===== src/rtl/calc_pkg.sv =====
// Shared definitions for the calculator responder: op-select encoding and
// the control FSM state type.
package calc_pkg;

    localparam logic [1:0] OP_ADD = 2'b00;
    localparam logic [1:0] OP_SUB = 2'b01;
    localparam logic [1:0] OP_MUL = 2'b10;
    localparam logic [1:0] OP_DIV = 2'b11;

    typedef enum logic [1:0] {
        ST_IDLE = 2'b00,
        ST_MUL  = 2'b01,
        ST_DIV  = 2'b10,
        ST_DONE = 2'b11
    } state_t;

endpackage


===== src/rtl/calc_iter_datapath.sv =====
// Iterative multiply (shift-add) and restoring divide datapath; one step per
// cycle for exactly WIDTH cycles after start. Requires WIDTH >= 2.
module calc_iter_datapath
    import calc_pkg::*;
#(
    parameter int WIDTH = 2
) (
    input  logic                 clk,
    input  logic                 rst,
    input  logic                 start,
    input  logic [1:0]           op,
    input  logic [WIDTH-1:0]     a,
    input  logic [WIDTH-1:0]     b,
    output logic                 done,
    output logic [2*WIDTH-1:0]   result
);

    localparam int CW = $clog2(WIDTH) + 1;
    localparam logic [CW-1:0] CNT_ZERO = CW'(0);
    localparam logic [CW-1:0] CNT_ONE  = CW'(1);
    localparam logic [CW-1:0] CNT_LAST = CW'(WIDTH - 1);

    logic                 busy_r;
    logic [1:0]           op_r;
    logic [CW-1:0]        cnt_r;
    logic [2*WIDTH-1:0]   acc_r;
    logic [2*WIDTH-1:0]   mcand_r;
    logic [WIDTH-1:0]     mplier_r;
    logic [WIDTH-1:0]     rem_r;
    logic [WIDTH-1:0]     quo_r;
    logic [WIDTH-1:0]     dvsr_r;

    logic [2*WIDTH-1:0]   acc_n_s;
    logic [WIDTH:0]       rem_sh_s;
    logic [WIDTH:0]       diff_s;
    logic [WIDTH-1:0]     rem_n_s;
    logic [WIDTH-1:0]     quo_n_s;

    // One multiply step and one restoring-divide step, both from current state
    always_comb begin
        acc_n_s  = acc_r;
        rem_sh_s = {rem_r, quo_r[WIDTH-1]};
        diff_s   = rem_sh_s - {1'b0, dvsr_r};
        rem_n_s  = rem_r;
        quo_n_s  = quo_r;
        if (mplier_r[0]) begin
            acc_n_s = acc_r + mcand_r;
        end else begin
            acc_n_s = acc_r;
        end
        // No borrow means the shifted remainder covers the divisor: keep the difference
        if (!diff_s[WIDTH]) begin
            rem_n_s = diff_s[WIDTH-1:0];
            quo_n_s = {quo_r[WIDTH-2:0], 1'b1};
        end else begin
            rem_n_s = rem_sh_s[WIDTH-1:0];
            quo_n_s = {quo_r[WIDTH-2:0], 1'b0};
        end
    end

    // Result is the post-step value so the top can capture it on the last edge
    always_comb begin
        done = busy_r && (cnt_r == CNT_LAST);
        if (op_r == OP_MUL) begin
            result = acc_n_s;
        end else begin
            result = {rem_n_s, quo_n_s};
        end
    end

    // Operand load on start, then one iteration per cycle while busy
    always_ff @(posedge clk) begin
        if (rst) begin
            busy_r   <= 1'b0;
            op_r     <= OP_ADD;
            cnt_r    <= CNT_ZERO;
            acc_r    <= {(2*WIDTH){1'b0}};
            mcand_r  <= {(2*WIDTH){1'b0}};
            mplier_r <= {WIDTH{1'b0}};
            rem_r    <= {WIDTH{1'b0}};
            quo_r    <= {WIDTH{1'b0}};
            dvsr_r   <= {WIDTH{1'b0}};
        end else if (start) begin
            busy_r   <= 1'b1;
            op_r     <= op;
            cnt_r    <= CNT_ZERO;
            acc_r    <= {(2*WIDTH){1'b0}};
            mcand_r  <= {{WIDTH{1'b0}}, a};
            mplier_r <= b;
            rem_r    <= {WIDTH{1'b0}};
            quo_r    <= a;
            dvsr_r   <= b;
        end else if (busy_r) begin
            acc_r    <= acc_n_s;
            mcand_r  <= mcand_r << 1;
            mplier_r <= mplier_r >> 1;
            rem_r    <= rem_n_s;
            quo_r    <= quo_n_s;
            if (done) begin
                busy_r <= 1'b0;
                cnt_r  <= CNT_ZERO;
            end else begin
                cnt_r  <= cnt_r + CNT_ONE;
            end
        end
    end

endmodule


===== src/rtl/calc_responder.sv =====
// Handshaked calculator responder: accepts one op per transaction, computes
// add/sub directly and mul/div through the iterative datapath, holds result.
module calc_responder
    import calc_pkg::*;
#(
    parameter int WIDTH = 2
) (
    input  logic                 clk,
    input  logic                 rst,
    input  logic                 in_valid,
    output logic                 in_ready,
    input  logic [WIDTH-1:0]     a,
    input  logic [WIDTH-1:0]     b,
    input  logic                 s1,
    input  logic                 s0,
    output logic                 out_valid,
    input  logic                 out_ready,
    output logic [2*WIDTH-1:0]   y,
    output logic                 yrep
);

    state_t               state_r;
    logic                 in_ready_r;
    logic                 out_valid_r;
    logic [2*WIDTH-1:0]   y_r;
    logic                 yrep_r;

    logic [1:0]           op_s;
    logic                 b_zero_s;
    logic                 start_s;
    logic                 iter_done_s;
    logic [2*WIDTH-1:0]   iter_result_s;
    logic [2*WIDTH-1:0]   quick_y_s;
    logic                 quick_rep_s;

    assign op_s     = {s1, s0};
    assign b_zero_s = (b == {WIDTH{1'b0}});

    // Only mul and non-zero div need the iterative engine
    always_comb begin
        start_s = 1'b0;
        if ((state_r == ST_IDLE) && in_valid) begin
            start_s = (op_s == OP_MUL) || ((op_s == OP_DIV) && !b_zero_s);
        end else begin
            start_s = 1'b0;
        end
    end

    // Single-cycle results: add, sub (magnitude plus borrow) and divide-by-zero
    always_comb begin
        quick_y_s   = {(2*WIDTH){1'b0}};
        quick_rep_s = 1'b0;
        case (op_s)
            OP_ADD: begin
                quick_y_s   = {{WIDTH{1'b0}}, a} + {{WIDTH{1'b0}}, b};
                quick_rep_s = 1'b0;
            end
            OP_SUB: begin
                if (a < b) begin
                    quick_y_s   = {{WIDTH{1'b0}}, b - a};
                    quick_rep_s = 1'b1;
                end else begin
                    quick_y_s   = {{WIDTH{1'b0}}, a - b};
                    quick_rep_s = 1'b0;
                end
            end
            OP_DIV: begin
                quick_y_s   = {(2*WIDTH){1'b0}};
                quick_rep_s = 1'b1;
            end
            default: begin
                quick_y_s   = {(2*WIDTH){1'b0}};
                quick_rep_s = 1'b0;
            end
        endcase
    end

    calc_iter_datapath #(
        .WIDTH (WIDTH)
    ) u_iter (
        .clk    (clk),
        .rst    (rst),
        .start  (start_s),
        .op     (op_s),
        .a      (a),
        .b      (b),
        .done   (iter_done_s),
        .result (iter_result_s)
    );

    // Control FSM with registered handshake and result outputs
    always_ff @(posedge clk) begin
        if (rst) begin
            state_r     <= ST_IDLE;
            in_ready_r  <= 1'b1;
            out_valid_r <= 1'b0;
            y_r         <= {(2*WIDTH){1'b0}};
            yrep_r      <= 1'b0;
        end else begin
            case (state_r)
                ST_IDLE: begin
                    if (in_valid) begin
                        in_ready_r <= 1'b0;
                        if (start_s) begin
                            state_r <= (op_s == OP_MUL) ? ST_MUL : ST_DIV;
                        end else begin
                            state_r     <= ST_DONE;
                            out_valid_r <= 1'b1;
                            y_r         <= quick_y_s;
                            yrep_r      <= quick_rep_s;
                        end
                    end
                end
                ST_MUL, ST_DIV: begin
                    if (iter_done_s) begin
                        state_r     <= ST_DONE;
                        out_valid_r <= 1'b1;
                        y_r         <= iter_result_s;
                        yrep_r      <= 1'b0;
                    end
                end
                ST_DONE: begin
                    if (out_ready) begin
                        state_r     <= ST_IDLE;
                        out_valid_r <= 1'b0;
                        in_ready_r  <= 1'b1;
                    end
                end
                default: begin
                    state_r     <= ST_IDLE;
                    in_ready_r  <= 1'b1;
                    out_valid_r <= 1'b0;
                end
            endcase
        end
    end

    assign in_ready  = in_ready_r;
    assign out_valid = out_valid_r;
    assign y         = y_r;
    assign yrep      = yrep_r;

endmodule


===== config.mk =====
export PLATFORM = asap7
export DESIGN_NAME = calc_responder
export DESIGN_NICKNAME = d
export VERILOG_FILES = /design/src/rtl/calc_pkg.sv /design/src/rtl/calc_iter_datapath.sv /design/src/rtl/calc_responder.sv
export SDC_FILE = /design/constraint.sdc
export NUM_CORES = 1
export LEC_CHECK = 0
export BUFFER_PORTS_ARGS = -buffer_cell BUFx3_ASAP7_75t_R
export CAP_MARGIN = 10
export CORE_MARGIN = 1.2
export CORE_UTILIZATION = 30
export CORNER = BC
export CTS_CLUSTER_DIAMETER = 20
export DETAILED_ROUTE_END_ITERATION = 6
export HOLD_SLACK_MARGIN = 5.0
export PLACE_DENSITY = 0.6
export SYNTH_ARGS = -nofsm -noshare
export SYNTH_HDL_FRONTEND = slang
export SYNTH_SLANG_ARGS = --single-unit

===== constraint.sdc =====
# times in ps, capacitances in fF
create_clock -name clk -period 250 [get_ports clk]
set_input_delay 12.5 -clock clk [delete_from_list [all_inputs] [get_ports clk]]
set_output_delay 12.5 -clock clk [all_outputs]
set_load 3 [all_outputs]

== Yosys cells after proc, flatten, opt, wreduce, memory -nomap -nowiden ==
Cells that the tools add are included.

* Register bits: 30
* Latch bits: 0
* RAM bits: 0
* Memory bits (read-only): 0
* Input port bits: 10
* Memories kept: 0

* Add/subtract/negate cells: 6
* Multipliers: 0
* Div/mod/pow operators: 0
* $lt $le $gt $ge: 1
* Eq/ne operators: 12
* Shift operators: 0
* Mux-type cells: 41
* Bitwise gates (word level): 0
* Reductions and logical operators: 17

{| class="wikitable"
|+ Operators with widths
! cell !! count
|-
| $mux W2 || 14
|-
| $mux W4 || 5
|-
| $mux W1 || 15
|-
| $eq A2 B2 Y1 const B || 5
|-
| $ne A2 B2 Y1 const B || 4
|-
| $pmux W4 S2 || 1
|-
| $reduce_and A4 Y1 || 2
|-
| $eq A2 B1 Y1 const B || 3
|-
| $logic_not A2 Y1 || 3
|-
| $pmux W1 S2 || 3
|-
| $pmux W2 S3 || 1
|-
| $pmux W3 S2 || 1
|-
| $reduce_and A3 Y1 || 2
|-
| $reduce_bool A2 Y1 || 3
|-
| $add A4 B4 Y4 || 1
|-
| $reduce_or A2 Y1 || 2
|-
| $sub A2 B2 Y2 || 2
|-
| $add A2 B2 Y3 || 1
|-
| $logic_and A1 B1 Y1 || 3
|-
| $pmux W1 S3 || 1
|-
| $sub A3 B2 Y3 || 1
|-
| $add A2 B1 Y2 const B || 1
|-
| $lt A2 B2 Y1 || 1
|-
| $logic_not A1 Y1 || 1
|-
| $logic_or A1 B1 Y1 || 1
|}

== Logic depth before layout (Yosys ltp) ==
Gate-level depths: netlist of the first run.

* Depth after elaboration: 8
* Depth in mapped cells: 8
* Depth with buffers taken out: 8

== Hierarchy ==
Synthesis of the first run repeated with hierarchy kept, for this count alone.

* Cells, all modules: 229
* Area total of the unflattened synthesis: 27.542 µm²

{| class="wikitable"
|+ Modules (own cells, without submodules)
! module !! times used !! cells each !! area an instance (µm²) !! sequential area each (µm²)
|-
| calc_iter_datapath || 1 || 145 || 18.035 || 6.124
|-
| calc_responder || 1 || 84 || 9.506 || 2.624
|}

== Least setup slack after synthesis of the first run ==
Ideal clock, no wire load.

* Path type: register -> register
* From: register u_iter.acc_r[0]
* To: register y_r[2], in the netlist y[2]
* Arrival: 187.6 ps
* Required time: 237.0 ps
* Setup slack: 49.4 ps
* Cell stages (with the launch flop): 8
* Clock period less this slack: 200.6 ps
* Cell sequence: DFFHQNx1 -> OR2x2 -> FAx1 -> XOR2x2 -> OR2x2 -> XNOR2x2 -> OA211x2 -> AOI221x1

* Longest elaborated chain between the ends: 5

{| class="wikitable"
|+ RTL lines
! what !! line !! source
|-
| start: declaration || calc_iter_datapath.sv:26 || <nowiki>logic [2*WIDTH-1:0] acc_r;</nowiki>
|-
| start signal: assignment || calc_iter_datapath.sv:77 || <nowiki>acc_r <= {(2*WIDTH){1'b0}};</nowiki>
|-
| start signal: assignment || calc_iter_datapath.sv:87 || <nowiki>acc_r <= {(2*WIDTH){1'b0}};</nowiki>
|-
| start signal: assignment || calc_iter_datapath.sv:94 || <nowiki>acc_r <= acc_n_s;</nowiki>
|-
| $add A4 B4 Y4 || calc_iter_datapath.sv:47 || <nowiki>acc_n_s = acc_r + mcand_r;</nowiki>
|-
| $mux W4 || calc_iter_datapath.sv:46 || <nowiki>if (mplier_r[0]) begin</nowiki>
|-
| $mux W4 || calc_iter_datapath.sv:64 || <nowiki>if (op_r == OP_MUL) begin</nowiki>
|-
| $mux W4 || calc_responder.sv:115 || <nowiki>if (iter_done_s) begin</nowiki>
|-
| $pmux W4 S2 || calc_responder.sv:100 || <nowiki>case (state_r)</nowiki>
|-
| end signal: assignment || calc_responder.sv:97 || <nowiki>y_r <= {(2*WIDTH){1'b0}};</nowiki>
|-
| end signal: assignment || calc_responder.sv:109 || <nowiki>y_r <= quick_y_s;</nowiki>
|-
| end signal: assignment || calc_responder.sv:118 || <nowiki>y_r <= iter_result_s;</nowiki>
|-
| end: declaration || calc_responder.sv:25 || <nowiki>logic [2*WIDTH-1:0] y_r;</nowiki>
|}

No other way between the ends. The select of a mux whose other input is x is not followed.
A chain may end at the register's enable or synchronous reset.

== Final worst setup path of the first run ==
* From: register state_r[1]
* To: register y_r[2], in the netlist y[2]

* Longest elaborated chain between the ends: 5
* Elaborated cells between the ends (all ways): 12

{| class="wikitable"
|+ RTL lines
! what !! line !! source
|-
| start: declaration || calc_responder.sv:22 || <nowiki>state_t state_r;</nowiki>
|-
| start signal: assignment || calc_responder.sv:105 || <nowiki>state_r <= (op_s == OP_MUL) ? ST_MUL : ST_DIV;</nowiki>
|-
| $logic_not A2 Y1 || calc_responder.sv:42, calc_responder.sv:100 ||
|-
| $logic_and A1 B1 Y1 || calc_responder.sv:42 || <nowiki>if ((state_r == ST_IDLE) && in_valid) begin</nowiki>
|-
| $mux W1 || calc_responder.sv:42 ||
|-
| $ne A2 B2 Y1 (no source line) || n/a ||
|-
| $reduce_and A4 Y1 (no source line) || n/a ||
|}

Parallel ways exist; a longest one is shown, timed or not.

==> flow_summary.yaml, run 1 <==
run_status:
  status: "finished, final reports clean"
placed_design:
  hpwlAfterDp_microns: 363.9
  place_area_sq_um: 28.40
  port-buffer-count: 16
  gp_congestion: 0.5253
setup_path:
  crit_type: "flip-flop to flip-flop"
  crit_fanout: 13
  endpoint_kind: "flip-flop"
  crit_path_start_kind: "flip-flop"
  arrival_ps: 237
  worstPathRequired_ps: 276
clock_network:
  numCtsBuffers: 5
  cts_sinks: 30
  cts_resized: 0
  ctsHtreeMaxLevel: 2
  cts-root-buf: "BUFx2"
  cts_tree: "built"
  cts.path.max_buffers: 2
  clk_latency_ps: 37
  cts_setup_buffers: 0
  path_clk_slew_ps: 23
power_and_ir_drop:
  swShare_pct: 30.22
  p_sw_mw: 0.1594
  ir_worst_vdd_v: 0.003260
  power.density_mw_per_mm2: 17610
  p_seq_share_pct: 42.3
  power.leakage_nw: 18.20
  clockPowerShare_pct: 27.4
  p_int_mw: 0.3681
  power_frac_comb_pct: 30.4
drt:
  ant_nets: 0
  vias_per_cell: 6.310
  route.m4.wl_microns: 35
  post-route-drc-count: 0
  wl_m2_microns: 202
  routed.top_layer: "M5"
  wl_m3_microns: 233
  drt-pass1-iter-count: 4
  drt_iter0_markers: 26
  routed_wl_microns: 486
  route.vias.total: 1811
  wl_per_cell_microns: 1.693
hold_path:
  worstHoldPathType: "input pin to flip-flop"
floorplan:
  ioPinCount: 17
  dieArea_sq_um: 137.5
  die_x_microns: 11.73
  initial_utilization_pct: 31.72
  fp.dieH_microns: 11.73
  rows: 33
  coreArea_sq_um: 82.27
synth:
  synth_top_area_share_pct: 33.52
  synth_cell_type_count: 32
  synth.cell_area_sq_um: 26.10
  ys_seq_elements: 30
  seq_area_frac_synth_pct: 33.52
  avgSynthCellArea_sq_um: 0.1311
  ys_warn_count: 1
  synth.area.top_cells: "DFFHQNx1 (34%), OA21x2 (5.1%), AO21x1 (4.7%)"
  synth_largest_area_cell: "DFFHQNx1"
  synthCells: 199
  syn_nets: 213
timing:
  setup_tns_ps: 0
  fin_worst_skew_ps: 3.130
  timing.final.crit_period_ps: 211.5
  tightest_slew_ps: 82.93
  fmax_mhz: 4727
  finalSetupViolations: 0
  grt_setup_unrepaired: "no"
  relSlewSlack_pct: 74.09
  report.final.slew_viol_count: 0
  hold_viol: 0
  min_period_over_period_pct: 84.61
global_route:
  first_global_vias: 1683
  grt_overflow: 0
  grt_max_degree: 15
  grtUsageTotal_pct: 4.545
  grt_pass1_wl_microns: 801
cells_and_area:
  drive_above_1_share_pct: 38.46
  finalNetCount: 235
  design_area_sq_um: 29.96
  final_common_cell: "DFFHQNx1"
  diodes: 0
  syn_to_final_growth_pct: 14.81
  layout_common_cells: "DFFHQNx1 (30), INVx1 (23), BUFx3 (17)"
flow_run:
  maxCapViolations: 0
per-layer routing:
metal	vias up	track usage, %
M1	723	-
M2	991	10.55
M3	85	8.585
M4	12	1.317
M5	0	1.720
M6	0	0
M7	-	0
Yosys cell counts (all sizes together):
master and number:
NOR2 7, AO21 14, OR4 1, AOI211 3, OA222 1, XOR2 7
AND3 6, AND2 11, NOR3 1, OR2 5, AO32 5, OA21 13
OR3 9, INV 23, OAI22 6, NAND2 12, BUF 12, OA211 8
AO221 2, OR5 1, AOI21 4, OAI21 4, DFFHQN 30, AO22 1
AOI221 2, XNOR2 5, AND4 2, FA 4
metrics by stage:
stage,worst slack [ps],utilization [%],hold slack (ps),instances,power [mW]
3_5_place_dp,44.23,34.52,26.28,270,0.3864
6_report,38.46,36.42,7.748,287,0.5275
4_1_cts,40.14,36.42,7.379,287,0.5297
2_1_floorplan,49.43,-,13.50,199,0.3668
5_1_grt,32.46,36.42,7.267,287,0.5431
3_3_place_gp,46.10,34.52,26.29,270,0.3864
repair_timing:
action                                  CTS  global route
endpoints found under the hold margin    14             0
hold buffers                             10             0
endpoints found under the setup margin    0             0
power groups by stage:
| stage | registers (mW) | logic (mW) | clock network [mW] |
|---|---|---|---|
| 2_1_floorplan | 0.223 | 0.144 | 0 |
| 3_3_place_gp | 0.230 | 0.156 | 0 |
| 3_5_place_dp | 0.230 | 0.156 | 0 |
| 4_1_cts | 0.223 | 0.161 | 0.146 |
| 5_1_grt | 0.224 | 0.168 | 0.151 |
| 6_report | 0.223 | 0.160 | 0.144 |
worst max-delay path: stages, from the launching register on:
cell,delay [ps]
DFFHQNx1,57
AND4x2,40
OAI21x1,31
AND2x2,29
OA211x2,28
AOI221x1,11
final cells by class:
| cell class | instances | area, sq um |
|---|---|---|
| multi-input combinational | 134 | 15.24 |
| sequential | 30 | 8.748 |
| tap | 66 | 1.925 |
| inverter | 23 | 1.006 |
| fill | 384 | 52.31 |
| timing repair buffer | 27 | 2.216 |
| clock buffer | 7 | 0.8311 |
cells by family (layout without fill, tap and decap cells):
kind of cell,Yosys count,count (layout),synth area share (%)
xor+xnor,12,12,7.374
simple gates,55,55,19.50
buf+inv,35,57,8.101
compound gates,63,63,28.38
fa+ha+maj,4,4,3.128
flops,30,30,33.52
registers in the layout, indices dropped and copies added (netlist names):
| register | count |
|---|---|
| in_ready | 1 |
| u_iter.cnt_r | 2 |
| u_iter.rem_r | 2 |
| u_iter.acc_r | 4 |
| y | 4 |
| u_iter.quo_r | 2 |
| u_iter.mcand_r | 4 |
| u_iter.busy_r | 1 |
| u_iter.mplier_r | 2 |
| state_r | 2 |
| yrep | 1 |
| out_valid | 1 |
| u_iter.op_r | 2 |
| u_iter.dvsr_r | 2 |
worst paths after layout:
path                             to       startpoint  cells past startpoint  slack (ps)
setup / recovery               y[2]       state_r[1]                      5          38
hold / removal    u_iter.mcand_r[1]             a[1]                      3           8
setup reg to reg               y[2]       state_r[1]                      5          38
hold reg to reg     u_iter.rem_r[0]  u_iter.rem_r[0]                      1          39
Note: power is estimated with default switching activity, not from simulation.
==> run 2: changes to the inputs <==
--- a/config.mk
+++ b/config.mk
@@ -5,6 +5,7 @@
 export SDC_FILE = /design/constraint.sdc
 export NUM_CORES = 1
 export LEC_CHECK = 0
+export ABC_AREA = 1
 export BUFFER_PORTS_ARGS = -buffer_cell BUFx3_ASAP7_75t_R
 export CAP_MARGIN = 10
 export CORE_MARGIN = 1.2
==> constraint.sdc (replaced) <==
# times in ps, capacitances in fF
create_clock -name clk -period 200 [get_ports clk]
set_input_delay 10 -clock clk [delete_from_list [all_inputs] [get_ports clk]]
set_output_delay 10 -clock clk [all_outputs]
set_load 3 [all_outputs]
==> flow_summary.yaml, run 2 <==
global_route:
  first_global_vias: 1701
  grtUsageTotal_pct: 4.411
  grt_max_degree: 16
  grt_overflow: 0
  grt_pass1_wl_microns: 781
floorplan:
  ioPinCount: 17
  rows: 33
  coreArea_sq_um: 81.31
  fp.dieH_microns: 11.61
  initial_utilization_pct: 31.31
  die_x_microns: 11.61
  dieArea_sq_um: 134.8
setup_path:
  cp_slowest_stage_delay_ps: 37
  crit_type: "flip-flop to flip-flop"
  arrival_ps: 220
  worstRegToRegCells: 9
  worstPathRequired_ps: 230
  crit_fanout: 4
  endpoint_kind: "flip-flop"
  crit_path_start_kind: "flip-flop"
  crit_slowest_cell: "DFFHQNx1"
  worstPathCellList: "INVx1 -> NAND2x1 -> FAx1 -> XOR2x2 -> NAND2x1 -> XOR2x2 -> OAI21x1 -> AO21x1 -> AOI21x1"
timing:
  fin_worst_skew_ps: 2.561
  setup_tns_ps: 0
  min_period_over_period_pct: 94.74
  relSlewSlack_pct: 86.52
  hold_viol: 0
  grt_setup_unrepaired: "no"
  report.final.slew_viol_count: 0
  timing.hold.ws_ps: 7.132
  fmax_mhz: 5278
  finalSetupViolations: 0
  tightest_slew_ps: 43.13
  timing.final.crit_period_ps: 189.5
flow_run:
  maxCapViolations: 0
power_and_ir_drop:
  power.density_mw_per_mm2: 34030
  p_seq_share_pct: 32.6
  p_sw_mw: 0.4016
  swShare_pct: 37.31
  p_int_mw: 0.6747
  power.leakage_nw: 19.56
  clockPowerShare_pct: 21.5
  power_frac_comb_pct: 45.9
  ir_worst_vdd_v: 0.006190
clock_network:
  cts.path.max_buffers: 2
  cts_sinks: 30
  cts_setup_buffers: 0
  ctsHtreeMaxLevel: 2
  clk_latency_ps: 37
  numCtsBuffers: 5
  cts_tree: "built"
  cts-root-buf: "BUFx2"
  path_clk_slew_ps: 23
synth:
  postSynth.asyncResetShare_pct: 0
  synth.area.top_cells: "DFFHQNx1 (34%), AO21x1 (8.2%), NAND2x1 (7.6%)"
  ys_seq_elements: 30
  avgSynthCellArea_sq_um: 0.1224
  synth_ff_type: "DFFHQNx1"
  seq_area_frac_synth_pct: 34.36
  syn_nets: 222
  synth_top_area_share_pct: 34.36
  synth_cell_type_count: 28
  synthTopCellsByCount: "INVx1 (43), DFFHQNx1 (30), AO21x1 (24)"
  yosysMostFrequentCell: "INVx1"
  ys_warn_count: 1
  synth.cell_area_sq_um: 25.46
  synth_largest_area_cell: "DFFHQNx1"
  synthCells: 208
cells_and_area:
  multi_input_area_sq_um: 14.42
  drive_above_1_share_pct: 31.23
  finalNetCount: 266
  design_area_sq_um: 31.62
  fillers: 403
  diodes: 0
  final_common_cell: "INVx1"
  regArea_sq_um: 8.748
  syn_to_final_growth_pct: 24.23
  layout_common_cells: "INVx1 (43), DFFHQNx1 (30), BUFx3 (27)"
placed_design:
  gp_congestion: 0.5585
  hpwlAfterDp_microns: 369.2
  place_area_sq_um: 29.52
  port-buffer-count: 16
drt:
  post-route-drc-count: 0
  drt_iter0_markers: 20
  vias_per_cell: 5.586
  route.vias.total: 1782
  route.m4.wl_microns: 23
  routed_wl_microns: 466
  ant_nets: 0
  drt-pass1-iter-count: 3
  wl_per_cell_microns: 1.461
  wl_m3_microns: 212
  wl_m2_microns: 209
hold_path:
  hold_path_depth: 4
  worstHoldPathType: "input pin to flip-flop"
run_status:
  status: "finished, final reports clean"
run 2: cell count changes after synthesis, moves of 5 or more:
cell     previous run  this run
INVx1              23        43
AO21x1             14        24
NAND2x1            12        22
OR3x1               9         1
NOR2x1              7        14
OA21x2             13         6
AND2x2              9         3
AOI21x1             4        10
OAI22x1             6         0
BUFx2               8         3
OA211x2             8         3
OR2x2               5         0
run 2: repair_timing:
| item | CTS | global route |
|---|---|---|
| gates resized for setup | 0 | 0 |
| endpoints found under the hold margin | 13 | 0 |
| setup endpoints to repair | 0 | 1 |
| hold buffers | 13 | 0 |
run 2: power groups by stage:
| stage | Combinational [mW] | Clock, mW | Sequential (mW) |
|---|---|---|---|
| 2_1_floorplan | 0.386 | 0 | 0.361 |
| 3_3_place_gp | 0.491 | 0 | 0.361 |
| 3_5_place_dp | 0.492 | 0 | 0.361 |
| 4_1_cts | 0.499 | 0.235 | 0.351 |
| 5_1_grt | 0.521 | 0.240 | 0.354 |
| 6_report | 0.494 | 0.231 | 0.351 |
run 2: cells by family (layout without fill, tap and decap cells):
group,after synthesis,after routing,share of synthesized area (%)
AND/OR/NAND/NOR,54,54,21.88
adder cells (fa/ha/maj),4,4,3.207
flip-flops,30,30,34.36
buffers and inverters,49,94,8.992
AO/OA/AOI/OAI,63,63,26.52
XOR/XNOR,8,8,5.040
run 2: worst paths after layout:
check                                 startpoint          to  slack [ps]
worst max register to register  u_iter.dvsr_r[0]        y[2]          11
worst max-delay path            u_iter.dvsr_r[0]        y[2]          11
worst min-delay path                          s0  state_r[0]           7
worst min register to register         out_valid   out_valid          37
run 2: per-layer routing:
| layer | vias up | global-route usage [%] | share of wire (%) |
|---|---|---|---|
| M2 | 958 | 10.31 | 45 |
| M3 | 57 | 8.433 | 45 |
| M6 | 0 | 0 | 0 |
| M1 | 752 | - | - |
| M7 | - | 0 | 0 |
| M4 | 15 | 0.9120 | 4.9 |
| M5 | 0 | 1.851 | 4.3 |
run 2: critical path: cells and delay by family (launching register included):
family	cells	cell delay [ps]
AO/OA/AOI/OAI	3	33
XOR/XNOR	2	59
adder cells (fa/ha/maj)	1	19
buffers and inverters	1	14
flip-flops	1	37
AND/OR/NAND/NOR	2	20
run 2: area by class of cell:
class,count,share of cell area [%]
multi-input cells,129,45.60
flip-flops and latches,30,27.66
clock buffers,8,3.642
well taps,66,6.086
inverters,46,6.547
repair buffers,40,10.47
run 2: per-stage QoR:
stage,std cells,util (%),worst slack [ps],power (mW)
2_1_floorplan,208,-,8.172,0.7470
3_3_place_gp,298,36.31,9.795,0.8523
3_5_place_dp,298,36.31,6.370,0.8531
4_1_cts,319,38.89,8.022,1.085
5_1_grt,319,38.89,1.612,1.115
6_report,319,38.89,10.52,1.076
==> run 3: changes to the inputs <==
--- a/config.mk
+++ b/config.mk
@@ -13,8 +13,10 @@
 export CORNER = BC
 export CTS_CLUSTER_DIAMETER = 20
 export DETAILED_ROUTE_END_ITERATION = 6
+export GPL_ROUTABILITY_DRIVEN = 0
 export HOLD_SLACK_MARGIN = 5.0
 export PLACE_DENSITY = 0.6
+export REMOVE_ABC_BUFFERS = 1
 export SYNTH_ARGS = -nofsm -noshare
 export SYNTH_HDL_FRONTEND = slang
 export SYNTH_SLANG_ARGS = --single-unit
==> flow_summary.yaml, run 3 (synthesis gave the netlist of run 2 again) <==
run_status:
  status: "finished, final reports clean"
drt:
  route.vias.total: 1776
  wl_m3_microns: 222
  routed_wl_microns: 475
  wl_m2_microns: 210
  drt-pass1-iter-count: 3
  route.m4.wl_microns: 24
  drt_iter0_markers: 40
  ant_nets: 0
  post-route-drc-count: 0
  wl_per_cell_microns: 1.503
  vias_per_cell: 5.620
floorplan:
  fp.dieH_microns: 11.61
  rows: 33
  dieArea_sq_um: 134.8
  coreArea_sq_um: 81.31
  die_x_microns: 11.61
  initial_utilization_pct: 31.31
  ioPinCount: 17
timing:
  min_period_over_period_pct: 94.98
  finalSetupViolations: 0
  setup_tns_ps: 0
  timing.final.crit_period_ps: 190.0
  hold_viol: 0
  tightest_slew_ps: 43.80
  relSlewSlack_pct: 86.31
  grt_setup_unrepaired: "no"
  report.final.slew_viol_count: 0
  fin_worst_skew_ps: 2.741
  fmax_mhz: 5264
power_and_ir_drop:
  p_int_mw: 0.6093
  p_seq_share_pct: 35.0
  clockPowerShare_pct: 16.4
  power_frac_comb_pct: 48.6
  power.leakage_nw: 18.95
  ir_worst_vdd_v: 0.005178
  power.density_mw_per_mm2: 32410
  swShare_pct: 39.38
  p_sw_mw: 0.3958
clock_network:
  cts_sinks: 30
  numCtsBuffers: 5
  cts.path.max_buffers: 2
  cts_setup_buffers: 0
  path_clk_slew_ps: 21
  cts_tree: "built"
  clk_latency_ps: 37
  cts-root-buf: "BUFx2"
  ctsHtreeMaxLevel: 2
  cts_resized: 0
global_route:
  grt_max_degree: 16
  grtUsageTotal_pct: 4.514
  grt_overflow: 0
  grt_pass1_wl_microns: 776
  first_global_vias: 1759
cells_and_area:
  syn_to_final_growth_pct: 21.82
  final_cells: 316
  drive_above_1_share_pct: 30.40
  diodes: 0
  finalNetCount: 263
  final_common_cell: "INVx1"
  layout_common_cells: "INVx1 (43), DFFHQNx1 (30), BUFx3 (25)"
flow_run:
  maxCapViolations: 0
placed_design:
  dp_cells: 296
  port-buffer-count: 16
  hpwlAfterDp_microns: 368.8
setup_path:
  arrival_ps: 220
  crit_type: "flip-flop to flip-flop"
  crit_path_start_kind: "flip-flop"
  crit_fanout: 7
  worstPathRequired_ps: 230
  endpoint_kind: "flip-flop"
hold_path:
  worstHoldPathType: "input pin to flip-flop"
[run 3: cell types whose count changed in the layout (fill, tap and decap cells not counted), sizes merged]
cell / delta
BUF: -3
[run 3: path summary, 6_finish.rpt]
kind / from / end / slack [ps] / cells after the start
setup reg to reg: state_r[1] / u_iter.cnt_r[0] / 10 / 7
setup / recovery: state_r[1] / u_iter.cnt_r[0] / 10 / 7
hold / removal: rst / y[1] / 6 / 4
hold reg to reg: out_valid / out_valid / 36 / 1
[run 3: layout make-up]
class / instances / area, sq um
Fill cell: 419 / 50.30
Multi-Input combinational cell: 129 / 14.42
Tap cell: 66 / 1.925
Clock buffer: 8 / 0.7873
Timing Repair Buffer: 37 / 3.062
Inverter: 46 / 2.070
Sequential cell: 30 / 8.748
[run 3: worst max-delay path: stages (launching register included)]
cell      delay, ps
DFFHQNx1         54
NAND2x2          23
NOR2x2           14
NAND2x2          24
NAND2x2          16
NOR2x2           15
AO21x1           17
OA21x2           16
[run 3: repair_timing]
action | in CTS | in global routing
endpoints found under the hold margin | 13 | 0
hold buffers | 12 | 0
setup endpoints to repair | 0 | 1
[run 3: power by group through the flow]
stage / Clock, mW / Combinational (mW) / Sequential, mW
after floorplan: 0 / 0.377 / 0.365
after global placement: 0 / 0.484 / 0.361
after detailed placement: 0 / 0.487 / 0.362
after CTS: 0.168 / 0.493 / 0.352
after global routing: 0.175 / 0.513 / 0.355
final: 0.165 / 0.489 / 0.352
[run 3: stage by stage]
step / power [mW] / setup WS, ps / util (%) / cell area (sq um) / hold WS, ps
5_1_grt: 1.043 / 1.908 / 38.14 / 31.01 / 5.614
3_5_place_dp: 0.8487 / 7.186 / 36.09 / 29.35 / 28.19
6_report: 1.005 / 10.04 / 38.14 / 31.01 / 5.933
4_1_cts: 1.013 / 8.183 / 38.14 / 31.01 / 6.167
3_3_place_gp: 0.8455 / 9.687 / 36.09 / 29.35 / 27.88
2_1_floorplan: 0.7430 / 8.172 / - / 25.24 / 4.734
[run 3: per-layer routing]
metal,up-vias,global-route usage [%],part of all wire (%)
M7,-,0,0
M6,0,0,0
M5,0,1.487,3.8
M4,18,1.530,5.1
M3,59,8.749,47
M2,953,10.23,44
M1,746,-,-
